### config.mk
export PLATFORM = asap7
export DESIGN_NAME = mem_vec_add_seq
export DESIGN_NICKNAME = d
export VERILOG_FILES = /design/src/rtl/mem_vec_add_seq.sv
export SDC_FILE = /design/constraint.sdc
export NUM_CORES = 1
export LEC_CHECK = 0
export BUFFER_PORTS_ARGS = -buffer_cell BUFx2_ASAP7_75t_R
export CAP_MARGIN = 20
export CORE_MARGIN = 1.2
export CORE_UTILIZATION = 25
export CORNER = BC
export DETAILED_ROUTE_END_ITERATION = 10
export PLACE_DENSITY = 0.45
export RECOVER_POWER = 50
export SETUP_SLACK_MARGIN = 30.0
export SLEW_MARGIN = 10
export SYNTH_ARGS = -nofsm -noshare
export SYNTH_HDL_FRONTEND = slang
export SYNTH_SLANG_ARGS = --single-unit
export TNS_END_PERCENT = 30
### constraint.sdc
# times in ps, capacitances in fF
create_clock -name clk -period 770 [get_ports clk]
set_input_delay 38.5 -clock clk [delete_from_list [all_inputs] [get_ports clk]]
set_output_delay 38.5 -clock clk [all_outputs]
set_load 10 [all_outputs]
### src/rtl/mem_vec_add_seq.sv
// mem_vec_add_seq
// ---------------
// Sequencer that drives the 32-word dual-read-port data memory to compute
// D[k] = A[k] + B[k] for k = 0..len-1. Each element takes two cycles. In the
// first cycle both operands are read over the two read ports. In the second
// cycle the sum is written back over port 1, which shares its address with
// the write port.
//
// Ports:
//   clk, rst          rising-edge clock, synchronous active-high reset
//   start             one-cycle request, only honoured in IDLE
//   base_a/b/d, len   vector bases (5-bit, wrapping) and element count 0..32,
//                     latched when start is accepted
//   mem_addr          port-1 address (read and write)
//   mem_addr2         port-2 read address
//   mem_write_data    write data
//   mem_read          memory read enable
//   mem_write         memory write enable
//   mem_read_data     port-1 read data (combinational from memory)
//   mem_read_data2    port-2 read data (combinational from memory)
//   busy              high while in READ or WRITE
//   done              one-cycle completion pulse
//   carry             sticky carry-out of any element sum
//   count             elements written so far
//
// Every output is registered. This matters for the memory: its write path is
// level-sensitive, so address, data and write enable may change only at clock
// edges.
module mem_vec_add_seq #(
  parameter int N = 32
) (
  input  logic         clk,
  input  logic         rst,
  input  logic         start,
  input  logic [4:0]   base_a,
  input  logic [4:0]   base_b,
  input  logic [4:0]   base_d,
  input  logic [5:0]   len,
  output logic [4:0]   mem_addr,
  output logic [4:0]   mem_addr2,
  output logic [N-1:0] mem_write_data,
  output logic         mem_read,
  output logic         mem_write,
  input  logic [N-1:0] mem_read_data,
  input  logic [N-1:0] mem_read_data2,
  output logic         busy,
  output logic         done,
  output logic         carry,
  output logic [5:0]   count
);

  typedef enum logic [1:0] {IDLE, READ, WRITE, DONE} state_t;

  state_t       state_q, state_d;
  logic [5:0]   k_q, k_d;
  logic [5:0]   k_inc;
  logic [4:0]   base_a_q, base_a_d;
  logic [4:0]   base_b_q, base_b_d;
  logic [4:0]   base_d_q, base_d_d;
  logic [5:0]   len_q, len_d;
  logic [4:0]   mem_addr_q, mem_addr_d;
  logic [4:0]   mem_addr2_q, mem_addr2_d;
  logic [N-1:0] mem_write_data_q, mem_write_data_d;
  logic         mem_read_q, mem_read_d;
  logic         mem_write_q, mem_write_d;
  logic         busy_q, busy_d;
  logic         done_q, done_d;
  logic         carry_q, carry_d;
  logic [5:0]   count_q, count_d;
  logic [N:0]   sum_w;

  // Full-width add; bit N is the carry-out of the N-bit word sum.
  function automatic logic [N:0] add_with_carry(input logic [N-1:0] a,
                                                input logic [N-1:0] b);
    return {1'b0, a} + {1'b0, b};
  endfunction

  assign sum_w = add_with_carry(mem_read_data, mem_read_data2);
  assign k_inc = k_q + 6'd1;

  always_comb begin
    state_d          = state_q;
    k_d              = k_q;
    base_a_d         = base_a_q;
    base_b_d         = base_b_q;
    base_d_d         = base_d_q;
    len_d            = len_q;
    mem_addr_d       = mem_addr_q;
    mem_addr2_d      = mem_addr2_q;
    mem_write_data_d = mem_write_data_q;
    mem_read_d       = mem_read_q;
    mem_write_d      = mem_write_q;
    busy_d           = busy_q;
    done_d           = 1'b0;
    carry_d          = carry_q;
    count_d          = count_q;

    // Outputs are registered, so each branch loads the values for the state
    // being entered, not the state being left.
    case (state_q)
      IDLE: begin
        mem_read_d  = 1'b0;
        mem_write_d = 1'b0;
        busy_d      = 1'b0;
        if (start) begin
          base_a_d = base_a;
          base_b_d = base_b;
          base_d_d = base_d;
          len_d    = len;
          k_d      = 6'd0;
          count_d  = 6'd0;
          carry_d  = 1'b0;
          if (len != 6'd0) begin
            state_d     = READ;
            mem_addr_d  = base_a;
            mem_addr2_d = base_b;
            mem_read_d  = 1'b1;
            busy_d      = 1'b1;
          end else begin
            state_d = DONE;
            done_d  = 1'b1;
          end
        end
      end
      READ: begin
        mem_write_data_d = sum_w[N-1:0];
        carry_d          = carry_q | sum_w[N];
        mem_addr_d       = base_d_q + k_q[4:0];
        mem_read_d       = 1'b0;
        mem_write_d      = 1'b1;
        state_d          = WRITE;
      end
      WRITE: begin
        k_d         = k_inc;
        count_d     = count_q + 6'd1;
        mem_write_d = 1'b0;
        if (k_inc == len_q) begin
          state_d = DONE;
          done_d  = 1'b1;
          busy_d  = 1'b0;
        end else begin
          state_d     = READ;
          mem_addr_d  = base_a_q + k_inc[4:0];
          mem_addr2_d = base_b_q + k_inc[4:0];
          mem_read_d  = 1'b1;
        end
      end
      DONE: begin
        state_d = IDLE;
      end
      default: begin
        state_d = IDLE;
      end
    endcase
  end

  always_ff @(posedge clk) begin
    if (rst) begin
      state_q          <= IDLE;
      k_q              <= '0;
      base_a_q         <= '0;
      base_b_q         <= '0;
      base_d_q         <= '0;
      len_q            <= '0;
      mem_addr_q       <= '0;
      mem_addr2_q      <= '0;
      mem_write_data_q <= '0;
      mem_read_q       <= 1'b0;
      mem_write_q      <= 1'b0;
      busy_q           <= 1'b0;
      done_q           <= 1'b0;
      carry_q          <= 1'b0;
      count_q          <= '0;
    end else begin
      state_q          <= state_d;
      k_q              <= k_d;
      base_a_q         <= base_a_d;
      base_b_q         <= base_b_d;
      base_d_q         <= base_d_d;
      len_q            <= len_d;
      mem_addr_q       <= mem_addr_d;
      mem_addr2_q      <= mem_addr2_d;
      mem_write_data_q <= mem_write_data_d;
      mem_read_q       <= mem_read_d;
      mem_write_q      <= mem_write_d;
      busy_q           <= busy_d;
      done_q           <= done_d;
      carry_q          <= carry_d;
      count_q          <= count_d;
    end
  end

  assign mem_addr       = mem_addr_q;
  assign mem_addr2      = mem_addr2_q;
  assign mem_write_data = mem_write_data_q;
  assign mem_read       = mem_read_q;
  assign mem_write      = mem_write_q;
  assign busy           = busy_q;
  assign done           = done_q;
  assign carry          = carry_q;
  assign count          = count_q;

endmodule

### Word level (Yosys, flattened, before mapping)

Cells that the tools add are included.

| storage, ports and cells | value |
|---|---|
| bits in registers | 82 |
| latch bits | 0 |
| bits in writable memories | 0 |
| ROM bits | 0 |
| input port bits | 88 |
| output and inout port bits | 53 |
| word-level logic and storage cells | 72 |
| memories | 0 |

| cells by class | value |
|---|---|
| $add $sub $neg | 6 |
| $mul | 0 |
| div/mod/pow operators | 0 |
| magnitude comparators | 0 |
| equality and inequality tests | 8 |
| shift-type cells | 0 |
| mux-type cells | 28 |
| bitwise logic cells | 1 |
| reductions and logical operators | 14 |

Operator list:

| operator | number |
|---|---|
| $add A32 B32 Y33 | 1 |
| $mux W5 | 6 |
| $pmux W6 S2 | 2 |
| $add A5 B5 Y5 | 3 |
| $pmux W5 S3 | 1 |
| $add A6 B1 Y6 const B | 2 |
| $pmux W5 S2 | 1 |
| $reduce_and A2 Y1 | 5 |
| $mux W1 | 8 |
| $ne A2 B2 Y1 const B | 4 |
| $pmux W1 S2 | 4 |
| $pmux W2 S4 | 1 |
| $reduce_and A4 Y1 | 2 |
| $eq A6 B6 Y1 | 1 |
| $mux W2 | 3 |
| $mux W6 | 1 |
| $reduce_bool A2 Y1 | 3 |
| $reduce_bool A6 Y1 | 1 |
| $eq A2 B2 Y1 const B | 2 |
| $pmux W1 S3 | 1 |
| $reduce_bool A3 Y1 | 1 |
| $eq A2 B1 Y1 const B | 1 |
| $logic_not A2 Y1 | 1 |
| $reduce_or A2 Y1 | 1 |
| $or A1 B1 Y1 | 1 |

### Longest topological paths before layout

Gate-level depths: netlist (run 1).

| logic depth | value |
|---|---|
| word-level depth | 4 |
| mapped depth | 12 |
| mapped depth without buffers | 10 |

### Least setup slack after synthesis (run 1)

OpenSTA, ideal clock, no wires.

| path | value |
|---|---|
| kind | register to register |
| start | reg k_q[1] |
| end | reg mem_addr_q[0] (netlist: mem_addr[0]) |
| library setup time | 15.1 ps |
| arrival | 265.5 ps |
| data required time | 754.9 ps |
| slack | 489.4 ps |
| cell stages (with the launch flop) | 10 |
| path buffers | 1 |
| period minus slack after synthesis | 280.6 ps |
| cell sequence | DFFHQNx1 > BUFx6f > OR4x1 > XNOR2x1 > XOR2x2 > OR5x1 > AND2x4 > OAI21x1 > AND2x2 > OA21x2 |

| on the way | value |
|---|---|
| cells in the longest elaborated chain, start to end | 4 |

Ends and longest elaborated chain:

| what | RTL line | RTL |
|---|---|---|
| start, declared | 55 | `logic [5:0] k_q, k_d;` |
| start signal, assigned | 176 | `k_q <= k_d;` |
| $add A6 B1 Y6 | 79 | `assign k_inc = k_q + 6'd1;` |
| $eq A6 B6 Y1 | 137 | `if (k_inc == len_q) begin` |
| $ne A2 B2 Y1 (no line) | -- |  |
| $reduce_and A4 Y1 (no line) | -- |  |
| end signal, assigned | 181 | `mem_addr_q <= mem_addr_d;` |
| end, declared | 61 | `logic [4:0] mem_addr_q, mem_addr_d;` |

Every way passes these cells.
A chain may end at the register's enable or synchronous reset.

### Final worst setup path (run 1)

| path | value |
|---|---|
| start | reg state_q[0] |
| end | reg mem_write_data_q[28] (netlist: mem_write_data[28]) |

| on the way | value |
|---|---|
| cells in the longest elaborated chain, start to end | 1 |

Ends and longest elaborated chain:

| what | RTL line | RTL |
|---|---|---|
| start, declared | 54 | `state_t state_q, state_d;` |
| start signal, assigned | 175 | `state_q <= state_d;` |
| $eq A2 B1 Y1 | 100 | `case (state_q)` |
| end signal, assigned | 183 | `mem_write_data_q <= mem_write_data_d;` |
| end, declared | 63 | `logic [N-1:0] mem_write_data_q, mem_write_data_d;` |

Every way passes these cells.

==> summary.md, run 1 <==
| Metric | Value |
|---|---|
| Status | completed |
| Static Leak | 69.7 nW |
| DIE AREA | 461 um2 |
| Startpoint types | flip-flop |
| Critical path class | flip-flop to flip-flop |
| H-Tree Depth | 3 |
| Share of cells above drive strength 1 | 52.7% |
| Fin crit share | 47.4% |
| WHS | 6.90 ps |
| Post-CTS Hold Buffers | 0 |
| Synth warn | 1 |
| Compound-Gate Fraction of Synth Area | 27.1% |
| CTS tree | done |
| Post-synthesis net count | 831 |
| Gpl congestion | 0.538 |
| Row Count | 70 |
| Post-DRT Antenna Nets | 0 |
| PortBufs | 140 |
| Final wirelength | 2.32 mm |
| Synthesized flop and latch total | 82 |
| CP endpoint | mem_write_data[28] |
| Largest stage delay, worst path | 110 ps |
| Setup violators final | 0 |
| DR WL M3 | 1.11 mm |
| Required time of the critical path | 819 ps |
| R2r endpoint | mem_write_data[28] |
| P&R area growth vs syn | 15.6% |
| Die height | 21.5 um |
| Setup ws final | 405 ps |
| Endpoint type of the worst setup path | flip-flop |
| Crit path max-delay cell type | NAND2x1 |
| Avg Vias per Cell | 6.78 |
| CTS buffer count | 9 |
| WL M4 | 167 um |
| Syn avg cell area | 0.124 um2 |
| Final #Nets | 952 |
| Root buf cell | BUFx4 |
| Sink Count | 82 |
| Wirelength per Cell | 2.32 um |
| Post-synthesis cell area | 91.0 um2 |
| CP cell instances | INVx1 > NAND2x1 > OR3x1 > NOR3x1 > OR3x1 |
| Post-CTS Setup Bufs | 0 |
| PD cells | 5020 mW/mm2 |
| Cell mode on critical path | OR3x1 |
| Maximum clock path buffer count | 2 |
| Skew-Pair Late Insertion Delay | 49 ps |
| Critical path arrival | 414 ps |
| DP HPWL | 1.85 mm |
| Worst Setup SP | state_q[0] |
| Max-cap violation count | 0 |
| Final Skew | 3.70 ps |
| Diodes inserted | 0 |
| Fillcell total | 1755 |
| Area of the core | 359 um2 |
| Slack of the worst reg-to-reg path | 405 ps |
| Gr ovfl total | 0 |
| XOR/XNOR Fraction of Synth Area | 14.0% |
| DRC errors left | 0 |
| Netlist cell types | 37 |
| Max Fclk | 2740 MHz |
| Post-CTS Resized | 0 |
| Peak supply drop | 1470 uV |
| Design Area, Final | 105 um2 |
| Simple-gate area share of the yosys netlist | 19.6% |
| Most used DFF post-synth | DFFHQNx1 |
| First-pass GRT wire length | 3.50 mm |
| Worst-path maximum fanout | 35 |
| Type of the worst min-delay path | primary input to flip-flop |
| Vias in the first global route | 6550 |
| Largest family of logic cells by synthesized area | compound AO/OA/AOI/OAI gates |
| Fin Setup TNS | 0 ps |
| Clock transition at the registers of the reported paths | 21 ps |
| RSZ-0062 raised after global routing | no |
| Adder-Cell Fraction of Synth Area | 6.20% |
| Max Slew Vio Count | 0 |
| Async SR Flop Fraction | 0% |
| First DRT Iteration DRCs | 124 |
| Initial DRT Pass Iterations | 4 |
| Vias | 6775 |
| Pin count of the biggest net entering global routing | 55 |
| Final cell count without fillers | 1000 |
| Fin. Hold Viols | 0 |
| Post-place setup slack | 394 ps |
| Reg2reg start | state_q[0] |
| Die Wd | 21.5 um |
| Dpl cells | 984 |
| Boundary pin count | 141 |
| Minimum clock period | 365 ps |
| Relative slew margins | 36.0% |
| Slew @ Worst Pin | 205 ps |
| Synthesized instance count | 734 |
| DP Area | 103 um2 |
| Initial Utilization | 25.3% |
| Worst R2R Path Depth | 5 |
| Tot GR Track Use | 6.04% |
| Sequential area share after synthesis | 26.3% |
| WL M2 | 961 um |
[kinds of logic after synthesis]
| kind of cell | after synthesis |
|---|---|
| compound gates | 218 |
| simple gates | 199 |
| buf+inv | 118 |
| flops | 82 |
| xor+xnor | 79 |
| fa+ha+maj | 38 |
[worst max-delay path: cells and delay by family (launching register included)]
kind                   cells  cell delay [ps]
flip-flops                 1               87
AND/OR/NAND/NOR            4              175
buffers and inverters      1               78
[cell type report]
class                   count  area [um2]  share of cell area (%)
clock buffers              14        2.01                    1.91
flip-flops and latches     82        23.9                    22.7
multi-input cells         534        60.9                    57.9
inverters                  86        3.76                    3.58
clock inverters             2       0.146                   0.139
repair buffers            142        10.4                    9.86
well taps                 140        4.08                    3.88
[flip-flops by register name, summed over array words and instances, names as in the netlist]
| register | count |
|---|---|
| busy | 1 |
| base_d_q | 5 |
| base_b_q | 5 |
| mem_write | 1 |
| base_a_q | 5 |
| mem_addr2 | 5 |
| count | 6 |
| mem_write_data | 32 |
| mem_addr | 5 |
| mem_read | 1 |
| k_q | 6 |
| carry | 1 |
| state_q | 2 |
| len_q | 6 |
| done | 1 |
[layout by cell type, fill, tap and decap left out, types with 9 or more instances in the layout]
cell type / instances
AND2x2: 78
AND3x1: 25
AO21x1: 76
AO221x1: 10
AOI21x1: 14
BUFx2: 142
BUFx4: 9
DFFHQNx1: 82
FAx1: 9
INVx1: 86
MAJx2: 29
NAND2x1: 35
NOR2x1: 14
OA211x2: 59
OA21x2: 28
OR2x2: 14
OR3x1: 16
XNOR2x2: 27
XOR2x2: 50
[where the power goes]
group	internal (mW)	leakage, nW	total [mW]	switching (mW)
clock	0.0687	1.83	0.129	0.0599
sequential	0.178	13.3	0.188	0.00990
combinational	0.101	54.6	0.212	0.110
[per-layer routing]
metal	global-route usage (%)	part of all wire, %
M7	0	0
M3	12.1	48
M5	1.59	3.7
M4	2.28	7.2
M2	13.4	41
M6	0	0
[cells in the mapped netlist, types with 6 or more instances]
cell type	number	area (um2)
AND2x2	78	6.82
AND3x1	25	2.19
AND4x1	6	0.612
AO21x1	76	6.65
AO221x1	10	1.46
AOI21x1	14	1.63
BUFx2	29	2.11
DFFHQNx1	82	23.9
FAx1	9	1.84
INVx1	86	3.76
MAJx2	29	3.81
NAND2x1	35	3.06
NOR2x1	14	1.22
OA211x2	59	6.88
OA21x2	28	2.86
OAI21x1	7	0.816
OR2x2	14	1.22
OR3x1	16	1.40
XNOR2x2	27	4.33
XOR2x2	50	8.02
[worst min-delay path by stage]
stage	startpoint	to	slack [ps]	depth (start not counted)
floorplan	mem_write_data[21]	mem_write_data[21]	44	2
global placement	mem_write_data[22]	mem_write_data[22]	45	2
detailed placement	mem_write_data[22]	mem_write_data[22]	46	2
CTS	base_d[1]	base_d_q[1]	5	2
global route	base_d[3]	base_d_q[3]	4	2
finish	base_d[3]	base_d_q[3]	7	2
[metrics by stage]
stage,util (%),total power [mW]
3_3_place_gp,28.7,0.408
5_1_grt,29.3,0.545
2_1_floorplan,-,0.366
3_5_place_dp,28.7,0.408
4_1_cts,29.3,0.533
6_report,29.3,0.528
No activity file was read; power rests on OpenSTA's default activity.
==> run 2: changes to the inputs <==
==> constraint.sdc (replaced) <==
# times in ps, capacitances in fF
create_clock -name clk -period 339 [get_ports clk]
set_input_delay 16.95 -clock clk [delete_from_list [all_inputs] [get_ports clk]]
set_output_delay 16.95 -clock clk [all_outputs]
set_load 10 [all_outputs]
==> summary.md, run 2 (synthesis results as in run 1) <==
| Metric | Value |
|---|---|
| Status | completed |
| Gpl congestion | 0.531 (-1.5%) |
| Diodes inserted | 0 (unchanged) |
| Multi-input logic area | 60.9 um2 (unchanged) |
| Maximum clock path buffer count | 2 (unchanged) |
| Critical path class | flip-flop to flip-flop |
| Skew-Pair Late Insertion Delay | 50 ps (about the same) |
| PortBufs | 140 (unchanged) |
| Post-CTS Resized | 0 (unchanged) |
| Fin. Hold Viols | 0 (unchanged) |
| Endpoint type of the worst setup path | flip-flop |
| Boundary pin count | 141 (unchanged) |
| Final core occ | 30.3% (+0.99 points) |
| Die Wd | 21.5 um (unchanged) |
| Post-place setup slack | 49.1 ps (-345 ps) |
| Row Count | 70 (unchanged) |
| WL M4 | 141 um (-16%) |
| Slew @ Worst Pin | 114 ps (-90.6 ps) |
| Startpoint types | flip-flop |
| Critical path arrival | 332 ps (-82 ps) |
| DRC errors left | 0 (unchanged) |
| DR WL M3 | 1.11 mm (+0.36%) |
| PD cells | 10600 mW/mm2 (+110%) |
| P&R area growth vs syn | 19.5% |
| Part of the power in registers | 36.6% (+1.0 points) |
| Slack of the worst reg-to-reg path | 48 ps (-357 ps) |
| Design Area, Final | 109 um2 (+3.4%) |
| Power, Total | 1.15 mW (+120%) |
| Vias in the first global route | 6773 (+3.4%) |
| Minimum clock period | 291 ps (-74.0 ps) |
| Final cell count without fillers | 1052 (+5.2%) |
| Wirelength per Cell | 2.26 um (-2.7%) |
| Gr ovfl total | 0 (unchanged) |
| First DRT Iteration DRCs | 136 (+9.7%) |
| DIE AREA | 461 um2 (unchanged) |
| Worst-path maximum fanout | 10 (-71%) |
| Sw power | 424 uW (+140%) |
| Setup ws final | 47.9 ps (-357 ps) |
| Fin crit share | 85.9% (+38 points) |
| Final wirelength | 2.38 mm (+2.3%) |
| Sink Count | 82 (unchanged) |
| Setup violators final | 0 (unchanged) |
| Post-CTS Setup Bufs | 0 (unchanged) |
| Type of the worst min-delay path | primary input to flip-flop |
| Combinational share of power | 43.3% (+3.2 points) |
| CTS buffer count | 9 (unchanged) |
| Fin Setup TNS | 0 ps (unchanged) |
| Peak supply drop | 2140 uV (+45%) |
| Final #Nets | 1004 (+5.5%) |
| Max-cap violation count | 0 (unchanged) |
| DP HPWL | 1.87 mm (+0.96%) |
| Die height | 21.5 um (unchanged) |
| Clock power frac | 20.1% (-4.2 points) |
| WL M2 | 1.03 mm (+7.4%) |
| Max FFs per register | 32 (unchanged) |
| Vias | 7012 (+3.5%) |
| Share of cells above drive strength 1 | 55.4% (+2.7 points) |
| First-pass GRT wire length | 3.63 mm (+3.7%) |
| Commonest non-fill, non-tap cells in the layout | 188 x BUFx2, 86 x INVx1, 82 x DFFHQNx1 |
| Clock transition at the registers of the reported paths | 21 ps (about the same) |
| Max Slew Vio Count | 0 (unchanged) |
| Final Skew | 4.48 ps (+0.776 ps) |
| Register area | 23.9 um2 (unchanged) |
| Tot GR Track Use | 6.25% (+0.22 points) |
| RSZ-0062 raised after global routing | no |
| H-Tree Depth | 3 (unchanged) |
| Switch share | 36.8% (+2.7 points) |
| Max Fclk | 3440 MHz (+25%) |
| Relative slew margins | 64.3% (+28 points) |
| Root buf cell | BUFx4 |
| Area of the core | 359 um2 (unchanged) |
| Most common cell after layout, fill and taps aside | BUFx2 |
| Required time of the critical path | 380 ps (-439 ps) |
| Dpl cells | 993 (+0.91%) |
| Initial Utilization | 25.3% (unchanged) |
| WHS | 3.80 ps (-3.09 ps) |
| Int Power | 728 uW (+110%) |
| Static Leak | 71.9 nW (+3.2%) |
| CTS tree | done |
| Fillcell total | 1816 (+3.5%) |
| Initial DRT Pass Iterations | 2 (-2) |
| Pin count of the biggest net entering global routing | 71 (+29%) |
| Post-DRT Antenna Nets | 0 (unchanged) |
| DP Area | 104 um2 (+0.82%) |
| Avg Vias per Cell | 6.67 (-1.6%) |
==> run 2: routing by layer <==
layer | vias to the layer above | part of all wire (%) | global-route usage, %
M6 | 0 | 0 | 0
M3 | 257 | 47 | 12.2
M2 | 3818 | 43 | 14.5
M4 | 95 | 5.9 | 1.96
M7 | - | 0 | 0
M5 | 0 | 3.9 | 1.78
M1 | 2842 | - | -
==> run 2: worst max-delay path, cell delays in order (launching register included) <==
cell and delay (ps):
DFFHQNx1 54, OR3x1 26, XOR2x2 35, XNOR2x2 27, OR5x1 47, AND2x4 22, OAI21x1 29, AND2x2 24
OA21x2 15
==> run 2: path summary, 6_finish.rpt <==
path / to / from / depth (start not counted)
setup / recovery: mem_addr[0] / k_q[2] / 8
hold / removal: count[1] / rst / 3
setup reg to reg: mem_addr[0] / k_q[2] / 8
hold reg to reg: mem_write_data[21] / mem_write_data[21] / 2
==> run 2: power by group through the flow <==
stage               logic [mW]  clock network, mW  registers, mW
CTS                      0.504              0.237          0.422
global route             0.521              0.249          0.424
floorplan                0.399                  0          0.433
finish                   0.499              0.232          0.422
detailed placement       0.492                  0          0.436
global placement         0.492                  0          0.437
==> run 2: timing repair <==
action                     in CTS  in global routing
hold buffers                   43                  0
setup endpoints to repair       0                  0
hold endpoints to repair       28                  0
==> run 2: area by class of cell <==
cell class,count,share of cell area [%]
clock buffer,11,1.02
clock inverter,5,0.617
inverter,86,3.46
multi-input combinational,534,56.0
sequential,82,22.0
tap,140,3.76
timing repair buffer,194,13.2
==> run 3: changes to the inputs <==
--- a/config.mk
+++ b/config.mk
@@ -7,6 +7,7 @@
 export LEC_CHECK = 0
 export BUFFER_PORTS_ARGS = -buffer_cell BUFx2_ASAP7_75t_R
 export CAP_MARGIN = 20
+export CORE_ASPECT_RATIO = 1.2
 export CORE_MARGIN = 1.2
 export CORE_UTILIZATION = 25
 export CORNER = BC
==> summary.md, run 3 (synthesis results as in run 1) <==
| Metric | Value |
|---|---|
| P&R area growth vs syn | 20.9% |
| Commonest non-fill, non-tap cells in the layout | 186 x BUFx2, 86 x INVx1, 81 x DFFHQNx1 |
| Type of the worst min-delay path | primary input to flip-flop |
| Row Count | 76 (+8.6%) |
| Root buf cell | BUFx4 |
| Reg2reg start | k_q[0] |
| Gpl congestion | 0.533 (+0.55%) |
| Critical path class | flip-flop to flip-flop |
| Hold Path Origin | rst |
| Share of cells above drive strength 1 | 55.4% (+0.061 points) |
| Die Wd | 19.8 um (-7.7%) |
| Post-DRT Antenna Nets | 0 (unchanged) |
| PD cells | 11400 mW/mm2 (+8.0%) |
| Fin Setup TNS | 0 ps (unchanged) |
| Tot GR Track Use | 6.25% (-0.0094 points) |
| Worst R2R Path Depth | 8 (unchanged) |
| PortBufs | 140 (unchanged) |
| Final #Nets | 1003 (-0.10%) |
| Pin count of the biggest net entering global routing | 70 (-1.4%) |
| Required time of the critical path | 381 ps (about the same) |
| Final wirelength | 2.35 mm (-1.1%) |
| Most common cell after layout, fill and taps aside | BUFx2 |
| First-pass GRT wire length | 3.61 mm (-0.61%) |
| Initial DRT Pass Iterations | 3 (+1) |
| Relative slew margins | 46.1% (-18 points) |
| Slack of the worst reg-to-reg path | 42 ps (-6 ps) |
| Final core occ | 30.9% (+0.66 points) |
| Boundary pin count | 141 (unchanged) |
| Wirelength per Cell | 2.21 um (-2.1%) |
| Hold Path Stages | 3 (unchanged) |
| Static Leak | 73.0 nW (+1.5%) |
| Vias in the first global route | 6722 (-0.75%) |
| RSZ-0062 raised after global routing | no |
| Max Fclk | 3360 MHz (-2.1%) |
| Minimum clock period | 297 ps (+6.29 ps) |
| DP HPWL | 1.89 mm (+1.2%) |
| Peak supply drop | 2820 uV (+32%) |
| R2r endpoint | mem_addr[0] |
| Status | completed |
| H-Tree Depth | 3 (unchanged) |
| Power, Total | 1.26 mW (+9.3%) |
| DIE AREA | 462 um2 (about the same) |
| Area of the core | 356 um2 (-0.99%) |
| Hold Path End | count[1] |
| Sink Count | 82 (unchanged) |
| Endpoint type of the worst setup path | flip-flop |
| Diodes inserted | 0 (unchanged) |
| Maximum clock path buffer count | 2 (unchanged) |
| Final Skew | 3.08 ps (-1.40 ps) |
| DRC errors left | 0 (unchanged) |
| Die height | 23.3 um (+8.5%) |
| Gr ovfl total | 0 (unchanged) |
| Vias | 6922 (-1.3%) |
| Max FFs per register | 32 (unchanged) |
| Critical path arrival | 339 ps (+7 ps) |
| Worst-path maximum fanout | 10 (unchanged) |
| Skew-Pair Late Insertion Delay | 50 ps (about the same) |
| Fin crit share | 87.7% (+1.9 points) |
| Max-cap violation count | 0 (unchanged) |
| Post-CTS Setup Bufs | 0 (unchanged) |
| Setup violators final | 0 (unchanged) |
| Startpoint types | flip-flop |
| CTS buffer count | 9 (unchanged) |
| CTS tree | done |
| Initial Utilization | 25.6% (+0.25 points) |
| Avg Vias per Cell | 6.51 (-2.3%) |
| Slew @ Worst Pin | 173 ps (+58.4 ps) |
| Clock transition at the registers of the reported paths | 22 ps (about the same) |
| First DRT Iteration DRCs | 156 (+15%) |
| Fin. Hold Viols | 0 (unchanged) |
| Max Slew Vio Count | 0 (unchanged) |
==> run 3: changes by cell type in the layout (fill, tap and decap cells not counted), sizes merged <==
| cell | change |
|---|---|
| BUF | +1 |
| INV | -2 |
==> run 3: cell type report <==
cell class	instances	area, um2
Clock buffer	13	2.26
Clock inverter	3	0.554
Fill cell	1785	246
Inverter	86	3.76
Multi-Input combinational cell	534	60.9
Sequential cell	82	23.9
Tap cell	152	4.43
Timing Repair Buffer	193	14.2
==> run 3: power breakdown <==
part,switching [mW],internal [mW]
Combinational,0.260,0.239
Clock,0.149,0.190
Sequential,0.0177,0.404
Total,0.426,0.833
==> run 3: worst max path at each step <==
stage / start / end / slack (ps) / cells past startpoint
2_1_floorplan: k_q[1] / mem_addr[0] / 58 / 9
3_3_place_gp: k_q[0] / mem_addr[0] / 38 / 8
3_5_place_dp: k_q[0] / mem_addr[0] / 35 / 8
4_1_cts: k_q[0] / mem_addr[0] / 37 / 8
5_1_grt: k_q[0] / mem_addr[0] / 34 / 8
6_report: k_q[0] / mem_addr[0] / 42 / 8
==> run 3: metal layers <==
layer	up-vias	wire length [um]	global-route usage [%]
M1	2839	-	-
M2	3745	942	13.4
M3	261	1190	13.2
M4	77	136	1.87
M5	0	87	1.78
M6	0	0	0
M7	-	0	0
==> run 3: what timing repair did <==
| action | in CTS | in global routing |
|---|---|---|
| hold buffers | 43 | 0 |
| gates resized for setup | 0 | 1 |
| hold endpoints to repair | 29 | 0 |
| setup endpoints to repair | 0 | 1 |
==> run 3: critical path, cell delays in order, from the launching register on <==
cell      delay (ps)
DFFHQNx2          60
OR3x1             28
XOR2x2            34
XNOR2x2           27
OR5x1             45
AND2x4            21
OAI21x1           29
AND2x2            25
OA21x2            15
==> run 3: metrics by stage <==
stage	instances	cell area (um2)	setup slack, ps	hold WS, ps
after CTS	1063	110	36.7	0.952
final	1063	110	41.6	2.86
after global placement	1004	104	37.8	39.6
after detailed placement	1004	104	35.1	39.6
after floorplan	734	91.0	58.4	22.9
after global routing	1063	110	33.7	1.73
